## src/rtl/uart_tx_arbiter.sv

```systemverilog
// Round-robin arbiter that feeds one byte at a time from NUM_REQ sources into a single uart
// transmitter, with start-handshake timeout and optional idle gap between bytes.
module uart_tx_arbiter #(
    parameter int NUM_REQ       = 2,
    parameter int ID_WIDTH      = 1,
    parameter int START_TIMEOUT = 5000,
    parameter int TO_WIDTH      = 13,
    parameter int GAP_CYCLES    = 0,
    parameter int GAP_WIDTH     = 8
) (
    input  logic                   clk,
    input  logic                   rst,
    input  logic [NUM_REQ-1:0]     req_valid,
    input  logic [8*NUM_REQ-1:0]   req_data,
    output logic [NUM_REQ-1:0]     req_ready,
    output logic                   transmit,
    output logic [7:0]             tx_byte,
    input  logic                   is_transmitting,
    output logic                   busy,
    output logic [ID_WIDTH-1:0]    grant_id,
    output logic                   sent,
    output logic                   timeout_err
);

    localparam logic [1:0] S_IDLE  = 2'd0;
    localparam logic [1:0] S_START = 2'd1;
    localparam logic [1:0] S_SEND  = 2'd2;
    localparam logic [1:0] S_GAP   = 2'd3;

    localparam logic [TO_WIDTH-1:0]  TO_LAST   = TO_WIDTH'(START_TIMEOUT - 1);
    localparam logic [GAP_WIDTH-1:0] GAP_LAST  = GAP_WIDTH'((GAP_CYCLES > 0) ? GAP_CYCLES - 1 : 0);
    localparam logic [ID_WIDTH-1:0]  LAST_INIT = ID_WIDTH'(NUM_REQ - 1);

    logic [1:0]           state;
    logic [ID_WIDTH-1:0]  last;
    logic [TO_WIDTH-1:0]  to_cnt;
    logic [GAP_WIDTH-1:0] gap_cnt;
    logic [ID_WIDTH-1:0]  pick;

    // First valid requester after the previous winner, wrapping modulo NUM_REQ.
    function automatic logic [ID_WIDTH-1:0] rr_pick(input logic [NUM_REQ-1:0] v,
                                                    input logic [ID_WIDTH-1:0] l);
        logic [ID_WIDTH-1:0] sel;
        logic                found;
        int                  idx;
        sel   = l;
        found = 1'b0;
        for (int k = 1; k <= NUM_REQ; k++) begin
            idx = (int'(l) + k) % NUM_REQ;
            if (!found && ((v & (NUM_REQ'(1) << idx)) != '0)) begin
                sel   = ID_WIDTH'(idx);
                found = 1'b1;
            end
        end
        return sel;
    endfunction

    assign pick = rr_pick(req_valid, last);

    always_ff @(posedge clk) begin
        if (rst) begin
            state       <= S_IDLE;
            last        <= LAST_INIT;
            to_cnt      <= '0;
            gap_cnt     <= '0;
            req_ready   <= '0;
            transmit    <= 1'b0;
            tx_byte     <= '0;
            busy        <= 1'b0;
            grant_id    <= '0;
            sent        <= 1'b0;
            timeout_err <= 1'b0;
        end else begin
            req_ready   <= '0;
            sent        <= 1'b0;
            timeout_err <= 1'b0;
            case (state)
                S_IDLE: begin
                    if (|req_valid) begin
                        req_ready <= NUM_REQ'(1) << pick;
                        tx_byte   <= 8'(req_data >> {pick, 3'b000});
                        grant_id  <= pick;
                        last      <= pick;
                        transmit  <= 1'b1;
                        busy      <= 1'b1;
                        to_cnt    <= '0;
                        state     <= S_START;
                    end
                end
                S_START: begin
                    // A late uart start on the timeout cycle still counts as a start.
                    if (is_transmitting) begin
                        transmit <= 1'b0;
                        state    <= S_SEND;
                    end else if (to_cnt == TO_LAST) begin
                        transmit    <= 1'b0;
                        timeout_err <= 1'b1;
                        busy        <= 1'b0;
                        state       <= S_IDLE;
                    end else begin
                        to_cnt <= to_cnt + 1'b1;
                    end
                end
                S_SEND: begin
                    if (!is_transmitting) begin
                        sent <= 1'b1;
                        if (GAP_CYCLES > 0) begin
                            gap_cnt <= '0;
                            state   <= S_GAP;
                        end else begin
                            busy  <= 1'b0;
                            state <= S_IDLE;
                        end
                    end
                end
                S_GAP: begin
                    if (gap_cnt == GAP_LAST) begin
                        busy  <= 1'b0;
                        state <= S_IDLE;
                    end else begin
                        gap_cnt <= gap_cnt + 1'b1;
                    end
                end
                default: begin
                    transmit <= 1'b0;
                    busy     <= 1'b0;
                    state    <= S_IDLE;
                end
            endcase
        end
    end

endmodule

```

## config.mk

```make
export PLATFORM = ihp-sg13g2
export DESIGN_NAME = uart_tx_arbiter
export DESIGN_NICKNAME = d
export VERILOG_FILES = /design/src/rtl/uart_tx_arbiter.sv
export SDC_FILE = /design/constraint.sdc
export NUM_CORES = 1
export LEC_CHECK = 0
export ABC_CLOCK_PERIOD_IN_PS = 1200
export BUFFER_PORTS_ARGS = -buffer_cell sg13g2_buf_2
export CAP_MARGIN = 15
export CORE_MARGIN = 22
export CORE_UTILIZATION = 55
export CTS_CLUSTER_DIAMETER = 100
export DETAILED_ROUTE_END_ITERATION = 6
export GPL_TIMING_DRIVEN = 1
export PLACE_DENSITY = 0.8
export SLEW_MARGIN = 20
export SYNTH_ARGS = -nofsm -noshare
export SYNTH_HDL_FRONTEND = slang
export SYNTH_SLANG_ARGS = --single-unit
```

## constraint.sdc

```tcl
create_clock -name clk -period 1.2 [get_ports clk]
set_input_delay 0.12 -clock clk [delete_from_list [all_inputs] [get_ports clk]]
set_output_delay 0.12 -clock clk [all_outputs]
set_load 0.05 [all_outputs]
```

======== Yosys cells after proc, flatten, opt, wreduce, memory -nomap -nowiden ========
Index checks and enable logic that the tools add are counted.
storage, ports and cells
  register bits ........................... 39
  latch bits .............................. 0
  memory bits (writable) .................. 0
  ROM bits ................................ 0
  input port bits ......................... 21
  output and inout bits ................... 15
  word-level logic and storage cells ...... 79
  memories kept ........................... 0
cells by class
  add/sub/neg operators ................... 4
  multipliers ............................. 0
  div/mod/pow operators ................... 0
  order comparisons ....................... 0
  equality and inequality tests ........... 11
  shift-type cells ........................ 4
  muxes and demuxes ....................... 23
  bitwise logic cells ..................... 9
  reductions and logical operators ........ 17
operator list
  operator                                           number
  left shift 1 x 32 -> 2 bit (first input constant)  2
  two-way mux 13 bit                                 3
  case mux 13 bit (2 select lines)                   1
  right shift 16 x 4 -> 8 bit                        1
  adder 13 x 1 -> 13 bit (second input constant)     1
  equality test 13 bit (second input constant)       1
  != test 2 bit (second input constant)              6
  two-way mux 1 bit                                  11
  two-way mux 2 bit                                  5
  adder 8 x 1 -> 8 bit (second input constant)       1
  logical NOT 8 bit                                  1
  case mux 2 bit (4 select lines)                    1
  AND reduction 4 bit                                2
  nonzero test 2 bit                                 3
  OR reduction 3 bit                                 2
  NOT 1 bit                                          5
  AND reduction 5 bit                                1
  AND 2 bit                                          2
  equality test 2 bit (second input constant)        2
  case mux 1 bit (4 select lines)                    1
  AND reduction 2 bit                                2
  OR reduction 2 bit                                 2
  != test 3 bit (second input constant)              1
  AND reduction 3 bit                                1
  other kinds (8)                                    10

======== Longest topological paths before layout ========
Gate-level depths: netlist (run 1).
  depth in word-level cells ............... 10
  mapped depth ............................ 6
  mapped depth without buffers ............ 5

======== Least setup slack after synthesis (run 1) ========
No wires, ideal clock.
  path type ............................... flip-flop to flip-flop
  from .................................... register to_cnt[3]
  to ...................................... register to_cnt[12]
  setup time .............................. 126 ps
  data arrival time ....................... 994 ps
  required time ........................... 1074 ps
  path slack .............................. 80 ps
  cell stages (with the launch flop) ...... 6
  path buffers ............................ 0
  clock period less this slack ............ 1120 ps
  cell sequence ........................... dfrbpq_1 -> nand4_1 -> nor3_2 -> nand4_1 -> or3_1 -> a21oi_1
on the way
  longest elaborated chain between the ends .. 4
  elaborated cells on any way between the ends .. 7
RTL lines
  what                              line  text
  from (decl)                       36    logic [TO_WIDTH-1:0] to_cnt;
  from (signal assigned)            101   to_cnt <= to_cnt + 1'b1;
  adder 13 x 1 -> 13 bit            101
  two-way mux 13 bit                95    end else if (to_cnt == TO_LAST) begin
  two-way mux 13 bit                92    if (is_transmitting) begin
  case mux 13 bit (2 select lines)  77    case (state)
Several ways; a longest one is shown, not always the timed one. The select of a mux whose other input is x is not followed.
A chain may end at the register's enable or synchronous reset.

======== Final worst setup path (run 1) ========
  from .................................... register to_cnt[9]
  to ...................................... register state[0]
on the way
  longest elaborated chain between the ends .. 3
RTL lines
  what                           line  text
  equality test 13 bit           95
  != test 3 bit (no line)        -
  AND reduction 4 bit (no line)  -
  to (signal assigned)           94    state <= S_SEND;
  to (signal assigned)           99    state <= S_IDLE;
  to (signal assigned)           109   state <= S_GAP;
  to (decl)                      34    logic [1:0] state;
No other way between the ends.

==> run metrics, run 1 <==
row count 21; hold_buf cts 0; Peak VDD IR 5440 uV; Fin. Hold Viols 0; Final setup viols 0; TritonCTS clock tree done; Ports 36; worst path cell trace and3_1 -> nand4_1 -> buf_2 -> o21ai_1 -> buf_2 -> nand3_1 -> nor2b_1; grt ovf 0; Synth area leader dfrbpq_1; drt first pass iters 4; die area 15,600 um2; vias in the first global route approximately 1,700; via count about 1,600; worst r2r dst state[0]; Clock Skew between 9 and 10 ps; first-pass GRT wire length around 10,000 um; synth top area cells dfrbpq_1 (53%), nor2_1 (9.1%), mux2_1 (4.5%); total count of max-transition violations in the final report 0; final wirelength 6180 um; Max Cap Violations 0; top-area cell type share of the netlist area 53.1%; Slowest cell on crit path dfrbpq_1; Seq pwr share roughly 67%; Comb pwr share a little over an eighth; nets 331; Worst Path Buf+Inv 2; core area 6400 um2; total CTS buffers 9; Hold Crit Endpoint to_cnt[9]; proportion of layout cells with a drive suffix above 1 between 10% and 20%; initial antenna violation count 0; most frequent cells in the layout nor2_1 (45), buf_2 (40), tiehi (39), dfrbpq_1 (34), nor3_1 (17); Placed Instance Area about 4300 um2; cell area power density between 600 and 700 nW/um2; Mapped Avg Cell Area approximately 17 um2; CP Data Required Time roughly 1300 ps; Initial Util a little under three fifths; CTS Sinks 39; CP top delay family simple AND/OR/NAND/NOR gates; element type at the critical path start register; RD Place Congestion about 0.53; antenna cells 0; Syn. warnings 1; Tcrit/Tclk final between 90% and 100%; Layout area overhead 24.0%; most used cell, CP buf_2; DRC Markers 0; final instance area about 4500 um2; Clk network pwr share between 20% and 30%; Sw Share about 19%; Post-DRT Antenna Nets 0; Worst Tran Pin Value 226 ps; cells after synthesis between 200 and 250; Die Y 125 um; largest net degree at the start of global routing 9; vias per inst ~5.3; WL/cell roughly 20 um; die width 125 um; post-synthesis sequential area ratio between 50% and 60%; most common cell after layout, fill and taps aside nor2_1; clk buf depth 2; status finished, final reports clean; hold path depth 3; slowest stage delay, CP between 200 and 250 ps; Tot Pwr between 2 and 3 mW; Critical Path AT 1230 ps; crit end category register; largest fanout on the critical path 4; tapcell count 0; Critical R2R Launch to_cnt[9]; drt first-iter violations 79; Reg2Reg Setup Slack between 70 and 80 ps; critical setup path kind register to register; GRT Total Usage under 10%; Switch Pwr between 500 and 600 uW; post-synthesis register bit count 39; # port buffers 35; fin crit period about 1100 ps; H-tree levels 3; hpwl dp 4780 um; Post-synth top flop dfrbpq_1; synthesized cell area about 3600 um2; Internal Pwr Total 2.24 mW; f_max 890 MHz; root buf cell buf_4; Hold Crit Start rst; setup TNS 0 ps; min-delay worst type primary input to register; Slew HR 91.0%; Lkg Pwr approximately 140 nW; pins over their fanout limit 0; R2R cell count 7; Util after Layout approximately 70%; Yosys cell types 29; final hold slack 149 ps; worst skew pair latency roughly 230 ps; CTS clk-pin slew, worst paths 50 ps; fillcell total roughly 310
## flip-flops by register name, summed over array words and instances (netlist names)
register,count
state,2
grant_id,1
req_ready,2
timeout_err,1
busy,1
to_cnt,13
gap_cnt,8
sent,1
last,1
transmit,1
tx_byte,8
## power by group through the flow
stage	registers (mW)	clock network, mW	logic [mW]
floorplan	1.95	0	0.162
global placement	1.87	0	0.358
detailed placement	1.87	0	0.362
CTS	1.85	0.578	0.364
global route	1.85	0.635	0.398
finish	1.85	0.566	0.365
## synth_stat cells, types with 2 or more instances
cell      count
xnor2_1       5
and4_1        2
nor3_1       18
nor2_1       45
nor4_1        4
a21oi_1       8
or2_1         3
xor2_1       10
nor2b_1       4
nand2b_1      7
mux2_1        9
nand3_1       8
and2_1        4
or3_1         2
inv_1         7
nand4_1       5
a21o_1        2
dfrbpq_1     39
buf_1         9
nand2_1       7
o21ai_1       8
## through the flow
| stage | worst slack, ps | std cells |
|---|---|---|
| after floorplan | 79.6 | 252 |
| after global placement | 69.0 | 297 |
| after detailed placement | 34.7 | 297 |
| after CTS | 17.0 | 307 |
| after global routing | -4.82 | 309 |
| final | 75.8 | 309 |
## repair_timing
item / 4_1_cts / 5_1_grt
resized for setup: 0 / 8
setup buffers: 0 / 2
setup endpoints to repair: 0 / 11
hold endpoints to repair: 0 / 0
## worst min-delay path, stage by stage
cell and delay [ps]:
buf_2 80, nand2b_1 90, o21ai_1 50
## worst max-delay path by stage
stage,from,to,slack [ps],cells after the start
after floorplan,to_cnt[3],to_cnt[12],80,5
after detailed placement,to_cnt[7],to_cnt[1],30,5
after CTS,to_cnt[7],to_cnt[1],20,5
after global routing,to_cnt[7],to_cnt[1],-5,6
final,to_cnt[9],state[0],80,7
after global placement,to_cnt[7],to_cnt[1],70,5
## final cells by class
type | instances | area [um2] | area share [%]
sequential | 39 | 1920 | 43.0
multi-input combinational | 158 | 1590 | 35.7
tie | 39 | 283 | 6.34
clock buffer | 9 | 131 | 2.93
timing repair buffer | 56 | 495 | 11.1
clock inverter | 1 | 5.44 | 0.122
inverter | 7 | 38.1 | 0.854
## logic make-up after synthesis
family	synth area share (%)
compound gates	5.44
flops	53.1
xor+xnor	6.05
simple gates	27.8
buf+inv	2.87
other cells	0.202
mux	4.54
## metal layers
metal | global-route usage [%] | vias to the layer above | routed length [um] | part of all wire [%]
Metal1 | - | 908 | - | -
Metal5 | 0 | - | 0 | 0
Metal3 | 8.64 | 26 | 2610 | 42
Metal4 | 0 | 0 | 138 | 2.2
Metal2 | 15.5 | 710 | 3430 | 55
(Power assumes the default switching activity.)
==> inputs of run 2 (changes only) <==
--- a/config.mk
+++ b/config.mk
@@ -5,12 +5,13 @@
 export SDC_FILE = /design/constraint.sdc
 export NUM_CORES = 1
 export LEC_CHECK = 0
+export ABC_AREA = 1
 export ABC_CLOCK_PERIOD_IN_PS = 1200
 export BUFFER_PORTS_ARGS = -buffer_cell sg13g2_buf_2
 export CAP_MARGIN = 15
 export CORE_MARGIN = 22
 export CORE_UTILIZATION = 55
-export CTS_CLUSTER_DIAMETER = 100
+export CTS_CLUSTER_DIAMETER = 30
 export DETAILED_ROUTE_END_ITERATION = 6
 export GPL_TIMING_DRIVEN = 1
 export PLACE_DENSITY = 0.8
==> run 2 against run 1 <==
Synthesized area decreased by 3.6%. Clock power is 1% lower. Flip-flop and latch count unchanged. Critical path type unchanged. Critical endpoint is now to_cnt[12].
==> run metrics, run 2 <==
post-synthesis compound-gate area fraction 9.20% (+3.8 points); largest registers to_cnt (13), gap_cnt (8), tx_byte (8); worst path cell trace nand3_1 -> buf_2 -> nor3_2 -> nand3_1 -> nor3_2 -> nand2_2 -> nand2b_2 -> nor2b_2; Max Cap Violations 0 (unchanged); CP Data Required Time 1300 ps (about the same); Worst Setup EP to_cnt[12]; Synth area leader dfrbpq_1; min-delay worst type primary input to register; Setup WS pre-CTS 7.64 ps (-27.1 ps); row count 20 (-4.8%); vias in the first global route 1,725 (+1.2%); top-count cell post-synth inv_1; Die Y 123 um (-1.2%); TritonCTS clock tree done; Util after Layout 74.9% (+5.2 points); top post-synthesis cells by count inv_1 (43), dfrbpq_1 (39), nand2_1 (34), nor2_1 (31), nor3_1 (20); element type at the critical path start register; post-synthesis sequential area ratio 55.1% (+2.0 points); Placed Instance Area 4140 um2 (-3.5%); fin crit period 1170 ps (+43.8 ps); XOR/XNOR share of the synthesized area 1.26% (-4.8 points); largest net degree at the start of global routing 9 (unchanged); final instance area 4490 um2 (+0.53%); Syn. warnings 1 (unchanged); clk buf depth 2 (unchanged); # port buffers 35 (unchanged); setup TNS 0 ps (unchanged); Reg with most FFs to_cnt; GRT Total Usage 5.73% (-0.073 points); hold path depth 2 (-1); Fin. Hold Viols 0 (unchanged); Final setup viols 0 (unchanged); vias per inst 5.08 (-4.5%); Worst Path Buf+Inv 1 (-1); Reg area 1920 um2 (unchanged); total count of max-transition violations in the final report 0 (unchanged); cell area power density 628 nW/um2 (+0.73%); Lkg Pwr 117 nW (-17%); Layout area overhead 29.3%; grt ovf 0 (unchanged); cells after synthesis 233 (+8.9%); via count 1,718 (+4.5%); antenna cells 0 (unchanged); Ports 36 (unchanged); Inst Count DP 314 (+5.7%); WL/cell 18.9 um (-5.5%); status finished, final reports clean; simple-gate portion of the synthesized area 26.6% (-1.2 points); pins over their fanout limit 0 (unchanged); RD Place Congestion 0.546 (+2.4%); Post-DRT Antenna Nets 0 (unchanged); Clock Skew 4.16 ps (-5.20 ps); Initial Util 57.9% (+1.7 points); Tcrit/Tclk final 97.3% (+3.6 points); CTS clk-pin slew, worst paths 40 ps (about the same); DRC Markers 0 (unchanged); Reg2Reg Setup Slack 30 ps (-40 ps); Critical Path AT 1270 ps (+40 ps); CTS Sinks 39 (unchanged); Worst path depth 8 (+1); largest fanout on the critical path 3 (-1); f_max 856 MHz (-3.7%); Mapped Avg Cell Area 14.9 um2 (-11%); root buf cell buf_4; core area 5990 um2 (-6.5%); top-area cell type share of the netlist area 55.1% (+2.0 points); initial antenna violation count 0 (unchanged); synth top area cells dfrbpq_1 (55%), nand2_1 (7.1%), inv_1 (6.7%); worst r2r dst to_cnt[12]; Peak VDD IR 3770 uV (-31%); CP startpoint to_cnt[0]; crit end category register; drt first pass iters 4 (unchanged); Yosys cell types 23 (-21%); nets 360 (+8.8%); most common cell after layout, fill and taps aside inv_1; CP top delay family simple AND/OR/NAND/NOR gates; Slew HR 92.5% (+1.5 points); die width 123 um (-1.2%); hpwl dp 4770 um (-0.18%); most frequent cells in the layout inv_1 (42), tiehi (39), buf_2 (37), dfrbpq_1 (34), nand2_1 (28); slowest stage delay, CP 190 ps (-20 ps); tapcell count 0 (unchanged); Slowest cell on crit path dfrbpq_2; R2R cell count 8 (+1); die area 15,200 um2 (-2.4%); Largest register FFs 13 (unchanged); worst skew pair latency 220 ps (about the same); mux cell area share after synthesis 0% (-4.5 points); critical setup path kind register to register; final wirelength 6390 um (+3.4%); area of the multi-input gates 1380 um2 (-13%); H-tree levels 3 (unchanged); largest family of logic cells by synthesized area simple AND/OR/NAND/NOR gates; post-synthesis register bit count 39 (unchanged); Final Worst Setup Slack 32.1 ps (-43.8 ps); total CTS buffers 9 (unchanged); Worst Tran Pin Value 188 ps (-38.3 ps); synthesized cell area 3470 um2 (-3.6%); Critical R2R Launch to_cnt[0]; proportion of layout cells with a drive suffix above 1 24.9% (+5.4 points); Post-synth top flop dfrbpq_1; first-pass GRT wire length 9800 um (-2.2%); final std cells w/o fill 338 (+9.4%); drt first-iter violations 80 (+1.3%); fillcell total 271 (-14%)
## run 2: repair_timing
action,in CTS,in global routing
resized for setup,1,27
setup endpoints to repair,1,24
hold endpoints to repair,0,0
pin swaps,0,12
hold buffers,0,0
setup buffers,0,14
## run 2: power by group
group / switching (mW) / internal (mW) / total [mW]
clock network: 0.281 / 0.277 / 0.558
logic: 0.259 / 0.120 / 0.379
registers: 0.0256 / 1.85 / 1.88
## run 2: cells by family (layout without fill, tap and decap cells)
kind of cell	count (synthesis)	in the layout
AOI/OAI and AO/OA	33	33
xor gates and xnor gates	3	3
buffers and inverters	47	114
DFF	39	39
other	1	39
and+or+nand+nor	110	110
## run 2: area by class of cell
type | count | share of cell area (%)
clock buffers | 9 | 2.91
repair buffers | 60 | 11.7
clock inverters | 1 | 0.121
inverters | 44 | 5.46
flip-flops and latches | 39 | 42.8
tie cells | 39 | 6.31
multi-input cells | 146 | 30.7
## run 2: how the worst min path moves through the flow
stage,from,end,slack (ps)
floorplan,is_transmitting,timeout_err,180
global placement,is_transmitting,sent,280
detailed placement,is_transmitting,timeout_err,280
CTS,is_transmitting,timeout_err,40
global route,is_transmitting,timeout_err,30
finish,is_transmitting,timeout_err,50
## run 2: through the flow
stage	hold WS, ps	total power [mW]
2_1_floorplan	179	2.12
3_3_place_gp	281	2.24
3_5_place_dp	280	2.25
4_1_cts	40.6	2.80
5_1_grt	29.6	2.92
6_report	51.1	2.82
## run 2: metal layers
metal | part of all wire (%) | track usage [%] | routed length (um)
Metal2 | 55 | 14.0 | 3500
Metal3 | 44 | 9.49 | 2830
Metal4 | 0.99 | 0.0306 | 63
Metal5 | 0 | 0 | 0
==> inputs of run 3 (changes only) <==
--- a/config.mk
+++ b/config.mk
@@ -6,7 +6,7 @@
 export NUM_CORES = 1
 export LEC_CHECK = 0
 export ABC_AREA = 1
-export ABC_CLOCK_PERIOD_IN_PS = 1200
+export ABC_CLOCK_PERIOD_IN_PS = 1400
 export BUFFER_PORTS_ARGS = -buffer_cell sg13g2_buf_2
 export CAP_MARGIN = 15
 export CORE_MARGIN = 22
@@ -15,6 +15,7 @@
 export DETAILED_ROUTE_END_ITERATION = 6
 export GPL_TIMING_DRIVEN = 1
 export PLACE_DENSITY = 0.8
+export SETUP_SLACK_MARGIN = 0.1
 export SLEW_MARGIN = 20
 export SYNTH_ARGS = -nofsm -noshare
 export SYNTH_HDL_FRONTEND = slang
==> constraint.sdc (replaced) <==
create_clock -name clk -period 1.4 [get_ports clk]
set_input_delay 0.14 -clock clk [delete_from_list [all_inputs] [get_ports clk]]
set_output_delay 0.14 -clock clk [all_outputs]
set_load 0.05 [all_outputs]
==> run 3 against run 2 <==
Fmax fell by 4.5%. Clock-buffer cell count is the same. Die area stayed put. Clock power is 14% lower. Global-route usage grew 0.099 points. Combinational power shrank 22%. Flip-flop and latch count did not move. Register-to-register slack improved by 140 ps. Utilization decreased by 3.1 points. Sequential share of layout area up 1.6 points. Total power is 15% lower. Worst hold slack improved by 17 ps. Highest routed layer unchanged.
==> run metrics, run 3 (same netlist as run 2, synthesis figures left out) <==
largest net degree at the start of global routing 9 (unchanged); die width 123 um (unchanged); Die Y 123 um (unchanged); CP Data Required Time 1510 ps (+210 ps); clk buf depth 2 (unchanged); largest registers to_cnt (13), gap_cnt (8), tx_byte (8); worst r2r dst to_cnt[12]; Tcrit/Tclk final 87.4% (-9.9 points); root buf cell buf_4; WL/cell 19.1 um (+0.79%); Slew HR 90.6% (-1.9 points); crit end category register; Placed Instance Area 4080 um2 (-1.3%); # port buffers 35 (unchanged); hold_buf cts 0 (unchanged); Final setup viols 0 (unchanged); hold path depth 2 (unchanged); Ports 36 (unchanged); total CTS buffers 9 (unchanged); R2R cell count 8 (unchanged); core area 5990 um2 (unchanged); unrepaired setup endpoints after global routing yes; fillcell total 291 (+7.4%); H-tree levels 3 (unchanged); final wirelength 6230 um (-2.5%); first-pass GRT wire length 9950 um (+1.5%); most frequent cells in the layout inv_1 (43), dfrbpq_1 (39), tiehi (39), buf_2 (37), nand2_1 (33); Reg2Reg Setup Slack 180 ps (+140 ps); GRT Total Usage 5.83% (+0.099 points); grt ovf 0 (unchanged); Critical R2R Launch to_cnt[0]; Largest register FFs 13 (unchanged); element type at the critical path start register; total count of max-transition violations in the final report 0 (unchanged); most common cell after layout, fill and taps aside inv_1; Fin. Hold Viols 0 (unchanged); min-delay worst type primary input to register; cell area power density 555 nW/um2 (-12%); setup TNS 0 ps (unchanged); row count 20 (unchanged); Hold Crit Endpoint timeout_err; final instance area 4300 um2 (-4.2%); fin crit period 1220 ps (+55.5 ps); hpwl dp 4860 um (+2.0%); vias per inst 5.04 (-0.85%); Clock Skew 6.60 ps (+2.44 ps); Max Cap Violations 0 (unchanged); drt first-iter violations 87 (+8.8%); antenna cells 0 (unchanged); worst skew pair latency 220 ps (about the same); drt first pass iters 6 (+2); via count 1,648 (-4.1%); pins over their fanout limit 0 (unchanged); tapcell count 0 (unchanged); initial antenna violation count 0 (unchanged); CTS Sinks 39 (unchanged); Util after Layout 71.8% (-3.1 points); Peak VDD IR 6190 uV (+64%); status finished, final reports clean; Worst Tran Pin Value 236 ps (+48.4 ps); Lkg Pwr 125 nW (+6.4%); nets 349 (-3.1%); critical setup path kind register to register; Hold Crit Start is_transmitting; RD Place Congestion 0.544 (-0.22%); die area 15,200 um2 (unchanged); vias in the first global route 1,661 (-3.7%); CTS clk-pin slew, worst paths 40 ps (about the same); Critical Path AT 1330 ps (+60 ps); DRC Markers 0 (unchanged); largest fanout on the critical path 3 (unchanged); Initial Util 57.9% (unchanged); f_max 817 MHz (-4.5%); Post-DRT Antenna Nets 0 (unchanged); Reg with most FFs to_cnt; TritonCTS clock tree done; Layout area overhead 24.0%; proportion of layout cells with a drive suffix above 1 18.3% (-6.5 points); final hold slack 68.3 ps (+17.2 ps)
run 3: changes by cell type in the layout (fill, tap and decap cells not counted), moves of 2 or more:
cell / delta
dfrbpq_2: -5
dfrbpq_1: +5
nor2_2: -7
nor3_2: -2
nor2_1: +7
nand2_2: -5
nand2_1: +5
buf_1: -9
nor3_1: +2
run 3: report_power, final:
group	total, mW	switching [mW]	internal (mW)
clock	0.478	0.240	0.238
combinational	0.297	0.209	0.0877
sequential	1.61	0.0245	1.59
run 3: layer usage:
layer,track usage [%],vias up,wire length [um]
Metal5,0,-,0
Metal4,0,0,187
Metal3,8.36,39,2510
Metal2,15.9,687,3540
Metal1,-,922,-
run 3: critical path, stage by stage, from the launching register on:
cell	delay, ps
dfrbpq_1	210
nand3_1	140
buf_1	120
nor3_2	80
nand3_1	180
nor3_2	170
nand3_1	120
nand2_1	60
nor2b_1	30
run 3: worst max-delay path by stage:
stage | start | end | slack [ps] | cells after the start
finish | to_cnt[0] | to_cnt[12] | 180 | 8
global route | to_cnt[0] | to_cnt[12] | 80 | 8
CTS | state[0] | tx_byte[3] | 120 | 8
detailed placement | state[0] | tx_byte[3] | 160 | 8
global placement | state[0] | tx_byte[2] | 160 | 8
floorplan | to_cnt[1] | to_cnt[12] | 400 | 7
run 3: cell type report:
class / count / area [um2] / share of cell area (%)
multi-input cells: 146 / 1300 / 30.3
flip-flops and latches: 39 / 1910 / 44.4
repair buffers: 49 / 423 / 9.83
inverters: 44 / 243 / 5.65
clock inverters: 1 / 5.44 / 0.127
tie cells: 39 / 283 / 6.58
clock buffers: 9 / 131 / 3.04
run 3: through the flow:
stage	cells	setup WS (ps)	power [mW]
5_1_grt	327	77.5	2.47
3_3_place_gp	309	165	1.91
6_report	327	177	2.39
2_1_floorplan	271	397	1.82
4_1_cts	319	122	2.39
3_5_place_dp	309	156	1.91
run 3: repair_timing:
action | CTS | global route
endpoints found under the setup margin | 0 | 18
setup buffers | 0 | 8
gates resized for setup | 0 | 6
